## src/rtl/slice_sched_pkg.sv

```systemverilog
`default_nettype none
// ============================================================================
//  Module      : slice_sched_pkg
//  Description : Shared definitions for the three-slice RAM scheduler:
//                slice count, slice-state encoding, slice-select encoding
//                and small helpers used by slice_sched and slice_ptr.
//  Revision    : 1.0  initial release
// ============================================================================
package slice_sched_pkg;

    localparam int c_NSLC = 3;

    // Per-slice lifecycle state
    typedef logic [1:0] slc_state_t;
    localparam slc_state_t c_ST_FREE     = 2'd0;
    localparam slc_state_t c_ST_FILLING  = 2'd1;
    localparam slc_state_t c_ST_FULL     = 2'd2;
    localparam slc_state_t c_ST_DRAINING = 2'd3;

    // Slice select as driven onto the RAM; 2'b11 is never used
    typedef logic [1:0] slc_sel_t;
    localparam slc_sel_t c_SLC0 = 2'b00;
    localparam slc_sel_t c_SLC1 = 2'b01;
    localparam slc_sel_t c_SLC2 = 2'b10;

    // Ring successor 0 -> 1 -> 2 -> 0
    function automatic slc_sel_t next_slc(input slc_sel_t s);
        return (s == c_SLC2) ? c_SLC0 : slc_sel_t'(s + 2'd1);
    endfunction

    // A slice may take producer words
    function automatic logic is_writable(input slc_state_t st);
        return (st == c_ST_FREE) || (st == c_ST_FILLING);
    endfunction

    // A slice holds words for the consumer
    function automatic logic is_readable(input slc_state_t st);
        return (st == c_ST_FULL) || (st == c_ST_DRAINING);
    endfunction

endpackage
`default_nettype wire

```

## src/rtl/slice_sched_ptr.sv

```systemverilog
`default_nettype none
// ============================================================================
//  Module      : slice_ptr
//  Description : Two-bit modulo-3 slice pointer; steps to the next slice
//                whenever i_adv is high.
//  Revision    : 1.0  initial release
// ============================================================================
module slice_ptr
    import slice_sched_pkg::*;
(
    input  logic     clk,
    input  logic     rst,
    input  logic     i_adv,
    output slc_sel_t o_ptr
);

    slc_sel_t r_ptr;

    // Pointer register: reset to slice 0, advance around the ring
    always_ff @(posedge clk) begin
        if (rst) begin
            r_ptr <= c_SLC0;
        end else if (i_adv) begin
            r_ptr <= next_slc(r_ptr);
        end
    end

    assign o_ptr = r_ptr;

endmodule
`default_nettype wire

```

## src/rtl/slice_sched.sv

```systemverilog
`default_nettype none
// ============================================================================
//  Module      : slice_sched
//  Description : Schedules three RAM slices as a ring buffer between a
//                producer (write side) and a consumer (read side). Each
//                slice moves FREE -> FILLING -> FULL -> DRAINING -> FREE.
//                Optional status outputs (fill, err) are built only when
//                the macro SLICE_SCHED_STATUS_EN is defined.
//  Revision    : 1.0  initial release
// ============================================================================
module slice_sched
    import slice_sched_pkg::*;
#(
    parameter int DEPTH = 40,
    parameter int AW    = 6
) (
    input  logic          clk,
    input  logic          rst,
    input  logic          wr_valid,
    input  logic          wr_last,
    output logic          wr_ready,
    input  logic          rd_en,
    output logic          rd_ready,
    output logic          rd_dvalid,
    output logic          rd_dlast,
    output logic          wren,
    output logic [AW-1:0] wraddr,
    output logic [1:0]    wrslc,
    output logic [AW-1:0] rdaddr,
    output logic [1:0]    rdslc,
    output logic [1:0]    fill,
    output logic          err
);

    slc_state_t    r_st  [c_NSLC];
    logic [AW-1:0] r_len [c_NSLC];
    logic [AW-1:0] r_wcnt;
    logic [AW-1:0] r_rcnt;
    logic [AW-1:0] r_rdaddr_q;
    slc_sel_t      r_rdslc_q;
    logic          r_dvalid;
    logic          r_dlast;

    slc_sel_t      w_wptr;
    slc_sel_t      w_rptr;
    logic          w_wr_ready;
    logic          w_rd_ready;
    logic [AW-1:0] w_cur_len;
    logic          w_wren;
    logic          w_wclose;
    logic          w_rd_acc;
    logic          w_rclose;

    slice_ptr u_wptr (
        .clk   (clk),
        .rst   (rst),
        .i_adv (w_wclose),
        .o_ptr (w_wptr)
    );

    slice_ptr u_rptr (
        .clk   (clk),
        .rst   (rst),
        .i_adv (w_rclose),
        .o_ptr (w_rptr)
    );

    // Handshake decode from registered slice state only
    always_comb begin
        w_wr_ready = 1'b0;
        w_rd_ready = 1'b0;
        w_cur_len  = '0;
        for (int i = 0; i < c_NSLC; i++) begin
            if (w_wptr == slc_sel_t'(i)) begin
                w_wr_ready = is_writable(r_st[i]);
            end
            if (w_rptr == slc_sel_t'(i)) begin
                w_rd_ready = is_readable(r_st[i]);
                w_cur_len  = r_len[i];
            end
        end
        w_wren   = wr_valid & w_wr_ready;
        w_wclose = w_wren & (wr_last | (r_wcnt == AW'(DEPTH - 1)));
        w_rd_acc = rd_en & w_rd_ready;
        w_rclose = w_rd_acc & (r_rcnt == (w_cur_len - AW'(1)));
    end

    // Slice state and stored length; write and read touch different slices
    always_ff @(posedge clk) begin
        if (rst) begin
            for (int i = 0; i < c_NSLC; i++) begin
                r_st[i]  <= c_ST_FREE;
                r_len[i] <= '0;
            end
        end else begin
            for (int i = 0; i < c_NSLC; i++) begin
                if (w_wren && (w_wptr == slc_sel_t'(i))) begin
                    r_st[i] <= w_wclose ? c_ST_FULL : c_ST_FILLING;
                    if (w_wclose) begin
                        r_len[i] <= r_wcnt + AW'(1);
                    end
                end
                if (w_rd_acc && (w_rptr == slc_sel_t'(i))) begin
                    r_st[i] <= w_rclose ? c_ST_FREE : c_ST_DRAINING;
                end
            end
        end
    end

    // Word counters within the current write and read slices
    always_ff @(posedge clk) begin
        if (rst) begin
            r_wcnt <= '0;
            r_rcnt <= '0;
        end else begin
            if (w_wclose) begin
                r_wcnt <= '0;
            end else if (w_wren) begin
                r_wcnt <= r_wcnt + AW'(1);
            end
            if (w_rclose) begin
                r_rcnt <= '0;
            end else if (w_rd_acc) begin
                r_rcnt <= r_rcnt + AW'(1);
            end
        end
    end

    // Read address hold and one-cycle-delayed data-valid to match RAM latency
    always_ff @(posedge clk) begin
        if (rst) begin
            r_rdaddr_q <= '0;
            r_rdslc_q  <= c_SLC0;
            r_dvalid   <= 1'b0;
            r_dlast    <= 1'b0;
        end else begin
            if (w_rd_acc) begin
                r_rdaddr_q <= r_rcnt;
                r_rdslc_q  <= w_rptr;
            end
            r_dvalid <= w_rd_acc;
            r_dlast  <= w_rclose;
        end
    end

    assign wr_ready  = w_wr_ready;
    assign wren      = w_wren;
    assign wraddr    = r_wcnt;
    assign wrslc     = w_wptr;
    assign rd_ready  = w_rd_ready;
    assign rdaddr    = w_rd_acc ? r_rcnt : r_rdaddr_q;
    assign rdslc     = w_rd_acc ? w_rptr : r_rdslc_q;
    assign rd_dvalid = r_dvalid;
    assign rd_dlast  = r_dlast;

`ifdef SLICE_SCHED_STATUS_EN
    logic [1:0] w_fill;
    logic       r_err;

    // Count slices holding unread data
    always_comb begin
        w_fill = 2'd0;
        for (int i = 0; i < c_NSLC; i++) begin
            w_fill = w_fill + {1'b0, is_readable(r_st[i])};
        end
    end

    // Sticky protocol error: stray wr_last or read of an empty buffer
    always_ff @(posedge clk) begin
        if (rst) begin
            r_err <= 1'b0;
        end else if ((wr_last & ~wr_valid) | (rd_en & ~w_rd_ready)) begin
            r_err <= 1'b1;
        end
    end

    assign fill = w_fill;
    assign err  = r_err;
`else
    assign fill = 2'd0;
    assign err  = 1'b0;
`endif

endmodule
`default_nettype wire

```

## config.mk

```make
export PLATFORM = asap7
export DESIGN_NAME = slice_sched
export DESIGN_NICKNAME = d
export VERILOG_FILES = /design/src/rtl/slice_sched_pkg.sv /design/src/rtl/slice_sched_ptr.sv /design/src/rtl/slice_sched.sv
export SDC_FILE = /design/constraint.sdc
export NUM_CORES = 1
export LEC_CHECK = 0
export BUFFER_PORTS_ARGS = -buffer_cell BUFx2_ASAP7_75t_R
export CAP_MARGIN = 20
export CELL_PAD_IN_SITES_DETAIL_PLACEMENT = 1
export CELL_PAD_IN_SITES_GLOBAL_PLACEMENT = 1
export CORE_UTILIZATION = 48
export CORNER = BC
export CTS_BUF_LIST = BUFx4_ASAP7_75t_R
export CTS_CLUSTER_SIZE = 28
export DETAILED_ROUTE_END_ITERATION = 7
export PLACE_DENSITY_LB_ADDON = 0.1
export SLEW_MARGIN = 10
export SYNTH_ARGS = -nofsm -noshare
export SYNTH_HDL_FRONTEND = slang
export SYNTH_SLANG_ARGS = --single-unit
```

## constraint.sdc

```tcl
# times in ps, capacitances in fF
create_clock -name clk -period 340 [get_ports clk]
set_input_delay 51 -clock clk [delete_from_list [all_inputs] [get_ports clk]]
set_output_delay 51 -clock clk [all_outputs]
set_load 0.5 [all_outputs]
```

# After elaboration in Yosys (flattened, before gate mapping)
# Memories as Yosys holds them, arrays and structs flattened.
# Cells that the tools add are included.
[op_classes]
add_sub_neg = 5
n_eq_ne = 15
n_mux = 54
bitwise_logic = 14
reduce_logical = 19
[op_table]
columns = ["cell", "count"]
rows = [
  ["$mux 6", 7],
  ["$mux 1", 36],
  ["$mux 2", 11],
  ["$eq 2x2->1 const B", 8],
  ["$add 6x1->6 const B", 2],
  ["$eq 2x1->1 const B", 5],
  ["$logic_not 2->1", 5],
  ["$or 1x1->1", 10],
  ["$eq 6x6->1", 1],
  ["$eq 6x6->1 const B", 1],
  ["$logic_and 1x1->1", 6],
  ["$logic_or 1x1->1", 6],
  ["$sub 6x1->6 const B", 1],
  ["$add 2x1->2 const B", 2],
  ["$and 1x1->1", 4],
  ["$reduce_or 2->1", 2],
]
[totals]
word_cells = 117
regBits = 26
output_inout_bits = 24
mem_bits_rw = 24
mem_count = 2
in_bits = 5
[mem_list]
columns = ["name", "depth", "word_bits", "rd", "rd_clocked_by_memory_dff", "write_ports", "line", "rtl"]
rows = [
  ["r_len", 3, 6, 3, 0, 3, "slice_sched.sv:36", "logic [AW-1:0] r_len [c_NSLC];"],
  ["r_st", 3, 2, 3, 0, 3, "slice_sched.sv:35", "slc_state_t r_st [c_NSLC];"],
]

# Depth between registers and ports, before layout
# Gate-level depths: netlist of the first run.
# An unclocked memory read counts as a cell.
[depth]
word_depth = 13
mapped_depth = 10
mapped_depth_nobuf = 9

# Modules after synthesis
# A second synthesis of the first run with hierarchy kept.
[unflattened]
hier_cells = 317
area_unflattened_um2 = 39.453
[modules_own_cells]
columns = ["module", "seq_area_each_um2", "cells_per_inst", "area_per_inst_um2", "instances"]
rows = [
  ["slice_sched", 12.539, 293, 36.712, 1],
  ["slice_ptr", 0.583, 12, 1.371, 2],
]

# Worst setup path before layout of the first run
# No wires, ideal clock.
[synth_path]
path_type = "reg-to-reg"
start = "register u_rptr.r_ptr[0] (netlist: u_rptr.o_ptr[0])"
end = "register r_rcnt[2]"
path_stages_with_launch = 11
setup_ps = 15.4
required_time_ps = 324.6
synth_period_minus_slack_ps = 269.1
setup_slack_ps = 70.9
arrival_time_ps = 253.7
path_buffers = 2
path_cell_list = "DFFHQNx1 > BUFx6f > NAND2x1 > OA211x2 > OR4x2 > OR3x1 > OA211x2 > OA31x2 > NAND2x2 > BUFx6f > AND4x2"
[synth_between]
elab_chain_len = 8
elab_cells_between_ends = 14
cone_classes = "add/sub (1); eq/ne (3); mux (6); bitwise (2); reduce/logical (2)"
[synth_lines]
columns = ["element", "line", "rtl"]
rows = [
  ["start, declared", "slice_sched_ptr.sv:17", "slc_sel_t r_ptr;"],
  ["start signal, assigned", "slice_sched_ptr.sv:22", "r_ptr <= c_SLC0;"],
  ["start signal, assigned", "slice_sched_ptr.sv:24", "r_ptr <= next_slc(r_ptr);"],
  ["$logic_not 2->1", "slice_sched.sv:77", "if (w_rptr == slc_sel_t'(i)) begin"],
  ["$mux 6 (3 in series)", "slice_sched.sv:77", ""],
  ["$sub 6x1->6", "slice_sched.sv:85", "w_rclose = w_rd_acc & (r_rcnt == (w_cur_len - AW'(1)));"],
  ["$eq 6x6->1", "slice_sched.sv:85", ""],
  ["$and 1x1->1", "slice_sched.sv:85", ""],
  ["$reduce_or 2->1 (no source line)", "--", ""],
  ["end signal, assigned", "slice_sched.sv:124", "r_rcnt <= r_rcnt + AW'(1);"],
  ["end, declared", "slice_sched.sv:38", "logic [AW-1:0] r_rcnt;"],
]
# Parallel ways exist; a longest one is shown, timed or not.
# A chain may end at the register's enable or synchronous reset.

# Worst setup path after layout of the first run
[layout_path]
start = "register u_rptr.r_ptr[0] (netlist: u_rptr.o_ptr[0])"
end = "output rdaddr[0]"
[layout_between]
elab_chain_len = 6
elab_cells_between_ends = 8
cone_classes = "eq/ne (2); mux (4); bitwise (1); reduce/logical (1)"
[layout_lines]
columns = ["element", "line", "rtl"]
rows = [
  ["$logic_not 2->1", "slice_sched.sv:77", ""],
  ["$mux 1 (2 in series)", "slice_sched.sv:77", ""],
  ["$mux 1 (*)", "slice_sched.sv:77", ""],
  ["$and 1x1->1 (*)", "slice_sched.sv:84", "w_rd_acc = rd_en & w_rd_ready;"],
  ["$mux 6 (*)", "--", ""],
  ["end, declared", "slice_sched.sv:29", "output logic [AW-1:0] rdaddr,"],
]
# Mark *: on every way between the ends. The rest lies on a longest branch, timed or not.

==> results.yml, run 1 <==
die:
  die_h_um: 10.76
  core_area_um2: 75.12
  dieArea_um2: 115.8
  start_util_pct: 49.03
  die_w_um: 10.76
  pin_count: 29
  fp-row-count: 32
clocking:
  clockBufferDepth: 2
  path_clk_slew_ps: 20
  numClockSinks: 47
  cts_tree: "done"
  cts-buffers-inserted: 5
  postCtsSetupRepairBufs: 0
  htreeDepth: 2
  holdBufCountCts: 0
  cts_resized: 0
  cts_root_buffer: "BUFx4"
  clk_latency_ps: 43
finish:
  layout-drive-gt1-share_pct: 31.45
  stdcell_count: 382
  area_delta_synth_final_pct: 9.145
  fin_nets: 324
  post-route-util_pct: 53.51
  diodes: 0
  regArea_um2: 13.71
  n_fill_cell: 559
  multi_input_area_um2: 20.40
timing:
  finalCritPeriodShare_pct: 90.36
  max_freq_mhz: 3255
  worst_pin_slew_ps: 98.37
  slew_headroom_pct: 69.26
  period_minus_slack_ps: 307.2
  hold_viol_final: 0
  grt_setup_unrepaired: "no"
  fin_worst_skew_ps: 2.998
  setup_violations: 0
  fin_setup_tns_ps: 0
  slew_violations: 0
setup_path:
  reg2reg_depth: 9
  crit_path_max_fanout: 14
  r2r_end: "r_rcnt[5]$_SDFFE_PP0P_"
  cp_cell_sequence: "INVx1 -> AOI21x1 -> AO21x1 -> BUFx3 -> AND3x1 -> AOI21x1 -> BUFx2"
  crit_path_start_kind: "register"
  slowest_stage: "DFFHQNx1"
  worstPathRequired_ps: 289
  crit_path_max_incr_delay_ps: 70
  cp_common_cell: "AOI21x1"
  end_kind: "output pin"
  arrival_ps: 256
  crit_type: "register to output pin"
  reg2reg_from: "u_rptr.o_ptr[0]$_SDFFE_PP0P_"
  r2r_setup_slack_ps: 49
detailed_routing:
  detailedRoute.firstIterationViolations: 43
  wl_um: 650
  detail-route-antenna-nets: 0
  wl_per_cell_um: 1.702
  viasPerCell: 6.398
  drc: 0
  via_count: 2444
  drt_pass1_iterations: 4
yosys:
  synth.ff_latch_count: 47
  synth_area_um2: 36.83
  async_flop_share_pct: 0
  synth-main-ff-cell: "DFFHQNx1"
  synth.area.top_cells: "DFFHQNx1 (37%), AO21x1 (8.8%), AND3x1 (7.1%), AND2x2 (5.9%), NOR2x1 (5.9%)"
  ys_types: 32
  synth_seq_area_share_pct: 37.21
  syn_area_per_cell_um2: 0.1236
  synth_top_area_share_pct: 37.21
  yosysMostFrequentCell: "DFFHQNx1"
  yosysTopAreaCell: "DFFHQNx1"
  synthTopCellsByCount: "DFFHQNx1 (47), AO21x1 (37), AND3x1 (30)"
  yosys_warnings: 1
  netlist_instances: 298
place:
  dp_cells: 376
  gp_congestion: 0.5483
  numPortBuffers: 25
  dp_hpwl_um: 512.7
min_path:
  hold_start: "rd_en"
  hold_end: "rd_dvalid$_SDFF_PP0_"
  hold_path_depth: 2
  hold_class: "input pin to register"
pwr:
  powerDensity_nw_per_um2: 10490
  vdd_drop_max_uv: 2747
  leakagePower_nw: 26.34
job:
  drv_cap: 0
global_route:
  grt_max_degree: 20
  grt-ovfl-total: 0
  track_usage_pct: 7.349
  grt_pass1_vias: 2365
  grt_pass1_wl_um: 1087
outcome:
  status: "completed"
==> flip-flops by register name, summed over array words and instances, names as in the netlist <==
signal	cells
r_len	18
r_rcnt	6
r_rdaddr_q	6
wraddr	6
r_st	3
r_rdslc_q	2
u_rptr.o_ptr	2
u_wptr.o_ptr	2
rd_dlast	1
rd_dvalid	1
==> routing by layer <==
layer	share of wire (%)	GRT usage (%)	routed length (um)	vias up
M1	-	-	-	1039
M2	42	16.21	274	1319
M3	50	15.38	323	71
M4	5.8	1.973	38	15
M5	2.0	2.087	13	0
M6	0	0	0	0
M7	0	0	0	-
==> kinds of logic after synthesis <==
| group | count (synthesis) | share of synthesized area [%] |
|---|---|---|
| other cells | 1 | 0.1188 |
| xor+xnor | 9 | 3.919 |
| compound gates | 69 | 19.68 |
| flops | 47 | 37.21 |
| buf+inv | 46 | 7.284 |
| simple gates | 126 | 31.79 |
==> through the flow <==
step / worst slack [ps] / power (mW) / instance area (um^2) / hold slack [ps]
after floorplan: 70.92 / 0.3085 / 36.92 / 45.87
after global placement: 50.20 / 0.3245 / 39.58 / 46.51
after detailed placement: 47.62 / 0.3250 / 39.58 / 46.64
after CTS: 31.87 / 0.4244 / 40.20 / 37.09
after global routing: 19.95 / 0.4340 / 40.20 / 37.14
final: 32.78 / 0.4218 / 40.20 / 36.34
==> cell type report <==
cell class,instances,share of cell area (%)
Clock buffer,6,1.523
Sequential cell,47,34.09
Timing Repair Buffer,30,5.622
Multi-Input combinational cell,204,50.74
Tie cell,3,0.3264
Tap cell,64,4.643
Inverter,28,3.047
==> worst max path at each step <==
stage,from,to,cells past startpoint
floorplan,u_rptr.o_ptr[0]$_SDFFE_PP0P_,r_rcnt[2]$_SDFFE_PP0P_,10
global placement,u_rptr.o_ptr[0]$_SDFFE_PP0P_,r_rcnt[5]$_SDFFE_PP0P_,9
detailed placement,u_rptr.o_ptr[0]$_SDFFE_PP0P_,r_rcnt[5]$_SDFFE_PP0P_,9
CTS,u_rptr.o_ptr[0]$_SDFFE_PP0P_,rdaddr[0],7
global route,u_rptr.o_ptr[0]$_SDFFE_PP0P_,rdaddr[0],7
finish,u_rptr.o_ptr[0]$_SDFFE_PP0P_,rdaddr[0],7
==> layout by cell type, fill, tap and decap left out <==
cell type,count
AND5x1,3
OA211x2,10
OA21x2,3
AOI211x1,1
OR5x1,1
BUFx3,5
BUFx2,25
OR4x1,1
AO221x1,1
INVx1,28
NAND2x2,2
AND2x2,25
XNOR2x2,7
AND4x1,2
OA31x2,1
NOR2x1,25
AO22x1,1
AO32x1,1
OAI21x1,4
AND4x2,3
XOR2x2,2
OR3x1,9
AO21x1,37
BUFx4,6
NOR3x1,4
OR2x2,9
AO211x2,1
NAND2x1,11
DFFHQNx1,47
AND3x1,30
TIELOx1,3
OR4x2,1
AOI21x1,9
==> where the power goes <==
part           internal (mW)  leakage [nW]  switching (mW)
Clock                 0.0425         0.457          0.0633
Combinational         0.0437          18.2          0.0414
Sequential             0.222          7.73         0.00830
Total                  0.309          26.3           0.113
==> worst max-delay path, delay by kind of cell (launching register included) <==
kind                   cells  cell delay [ps]
buffers and inverters      3               72
and+or+nand+nor            1               24
AOI/OAI and AO/OA          3               46
DFF                        1               70
No activity file was read; power rests on OpenSTA's default activity.
==> inputs of run 2 (changes only) <==
Settings changed: CELL_PAD_IN_SITES_GLOBAL_PLACEMENT 1 to 2, CORE_UTILIZATION 48 to 39.
==> results.yml, run 2 (synthesized netlist as in run 1, its figures left out) <==
clocking:
  cts_resized: 0
  cts_tree: "done"
  path_clk_slew_ps: 20
  postCtsSetupRepairBufs: 0
  holdBufCountCts: 0
  clk_latency_ps: 44
  clockBufferDepth: 2
  cts-buffers-inserted: 5
  numClockSinks: 47
  htreeDepth: 2
  cts_root_buffer: "BUFx4"
place:
  gp_congestion: 0.5394
  dp_hpwl_um: 551.5
  numPortBuffers: 25
  placed_area_um2: 39.76
timing:
  slew_headroom_pct: 73.85
  slew_violations: 0
  finalCritPeriodShare_pct: 87.97
  setup_violations: 0
  worst_pin_slew_ps: 83.67
  hold_viol_final: 0
  max_freq_mhz: 3344
  fin_worst_skew_ps: 2.911
  grt_setup_unrepaired: "no"
  fin_setup_tns_ps: 0
  period_minus_slack_ps: 299.1
die:
  dieArea_um2: 137.3
  start_util_pct: 40.32
  fp-row-count: 35
  die_h_um: 11.72
  die_w_um: 11.72
  core_area_um2: 91.34
  pin_count: 29
pwr:
  leakagePower_nw: 26.37
  powerDensity_nw_per_um2: 10580
  vdd_drop_max_uv: 2350
setup_path:
  crit_path_max_incr_delay_ps: 66
  startpoint: "u_rptr.o_ptr[0]$_SDFFE_PP0P_"
  crit_path_max_fanout: 11
  r2r_end: "r_rcnt[3]$_SDFFE_PP0P_"
  crit_path_start_kind: "register"
  crit_end: "rdaddr[0]"
  reg2reg_from: "u_rptr.o_ptr[0]$_SDFFE_PP0P_"
  cp_cell_sequence: "INVx1 -> AOI21x1 -> AO21x1 -> BUFx3 -> AND3x1 -> AOI21x1 -> BUFx2"
  slowest_stage: "DFFHQNx1"
  r2r_setup_slack_ps: 49
  worstPathRequired_ps: 289
  end_kind: "output pin"
  cp_common_cell: "AOI21x1"
  crit_type: "register to output pin"
  arrival_ps: 248
  reg2reg_depth: 8
global_route:
  grt-ovfl-total: 0
  grt_max_degree: 28
  track_usage_pct: 6.548
  grt_pass1_vias: 2453
  grt_pass1_wl_um: 1165
finish:
  area_delta_synth_final_pct: 9.778
  post-route-util_pct: 44.26
  diodes: 0
  final_cell_mix: "DFFHQNx1 (47), AO21x1 (37), AND3x1 (30)"
  final_common_cell: "DFFHQNx1"
  fin_nets: 324
  design_area_um2: 40.43
  regMostFlops: "r_len"
  layout-drive-gt1-share_pct: 31.66
  n_fill_cell: 623
  largest_register_ffs: 18
min_path:
  hold_class: "input pin to register"
  hold_path_depth: 2
detailed_routing:
  wl_m4_um: 34
  drt_pass1_iterations: 4
  wl_m3_um: 358
  viasPerCell: 6.429
  detailedRoute.firstIterationViolations: 25
  drc: 0
  wl_um: 716
  detail-route-antenna-nets: 0
  wl_per_cell_um: 1.841
  via_count: 2501
  m2Wirelength_um: 306
outcome:
  status: "completed"
job:
  drv_cap: 0
run 2: changes by cell type in the layout (fill, tap and decap cells not counted):
cell	delta
BUFx4	-1
INVx3	+1
INVx4	+1
run 2: per-stage QoR:
step                      power (mW)  instances  worst slack, ps  hold slack (ps)
final                         0.4278        389            40.92            36.09
after global routing          0.4413        389            30.64            36.68
after CTS                     0.4318        389            39.46            36.00
after detailed placement      0.3256        382            48.01            46.99
after global placement        0.3253        382            52.17            46.58
after floorplan               0.3085        300            70.92            45.87
run 2: how the worst min path moves through the flow:
stage | start | end | slack (ps)
after detailed placement | r_rdaddr_q[1]$_SDFF_PP0_ | r_rdaddr_q[1]$_SDFF_PP0_ | 47
after global routing | rd_en | rd_dvalid$_SDFF_PP0_ | 37
after floorplan | r_rdslc_q[1]$_SDFF_PP0_ | r_rdslc_q[1]$_SDFF_PP0_ | 46
after CTS | rd_en | rd_dvalid$_SDFF_PP0_ | 36
after global placement | r_rdaddr_q[3]$_SDFF_PP0_ | r_rdaddr_q[3]$_SDFF_PP0_ | 47
final | rd_en | rd_dvalid$_SDFF_PP0_ | 36
run 2: report_power, final:
group | internal (mW) | switching, mW
registers | 0.222 | 0.00830
logic | 0.0437 | 0.0419
clock network | 0.0391 | 0.0727
run 2: metal layers:
layer  vias to the layer above  part of all wire, %  GRT usage, %
M4                          17                  4.7         1.793
M1                        1040                    -             -
M3                          69                   50         13.88
M2                        1375                   43         14.22
M7                           -                    0             0
M6                           0                    0             0
M5                           0                  2.2         1.765
run 2: area by class of cell:
type	instances	area [um^2]	area share, %
timing repair buffer	30	2.260	5.590
inverter	28	1.225	3.029
tie	3	0.1312	0.3246
tap	70	2.041	5.049
sequential	47	13.71	33.90
multi-input combinational	204	20.40	50.45
clock buffer	5	0.5103	1.262
clock inverter	2	0.1604	0.3967
run 2: critical path: cells and delay by family, from the launching register on:
family | cells | cell delay (ps)
AND/OR/NAND/NOR | 1 | 23
AO/OA/AOI/OAI | 3 | 45
flip-flops | 1 | 66
buffers and inverters | 3 | 69
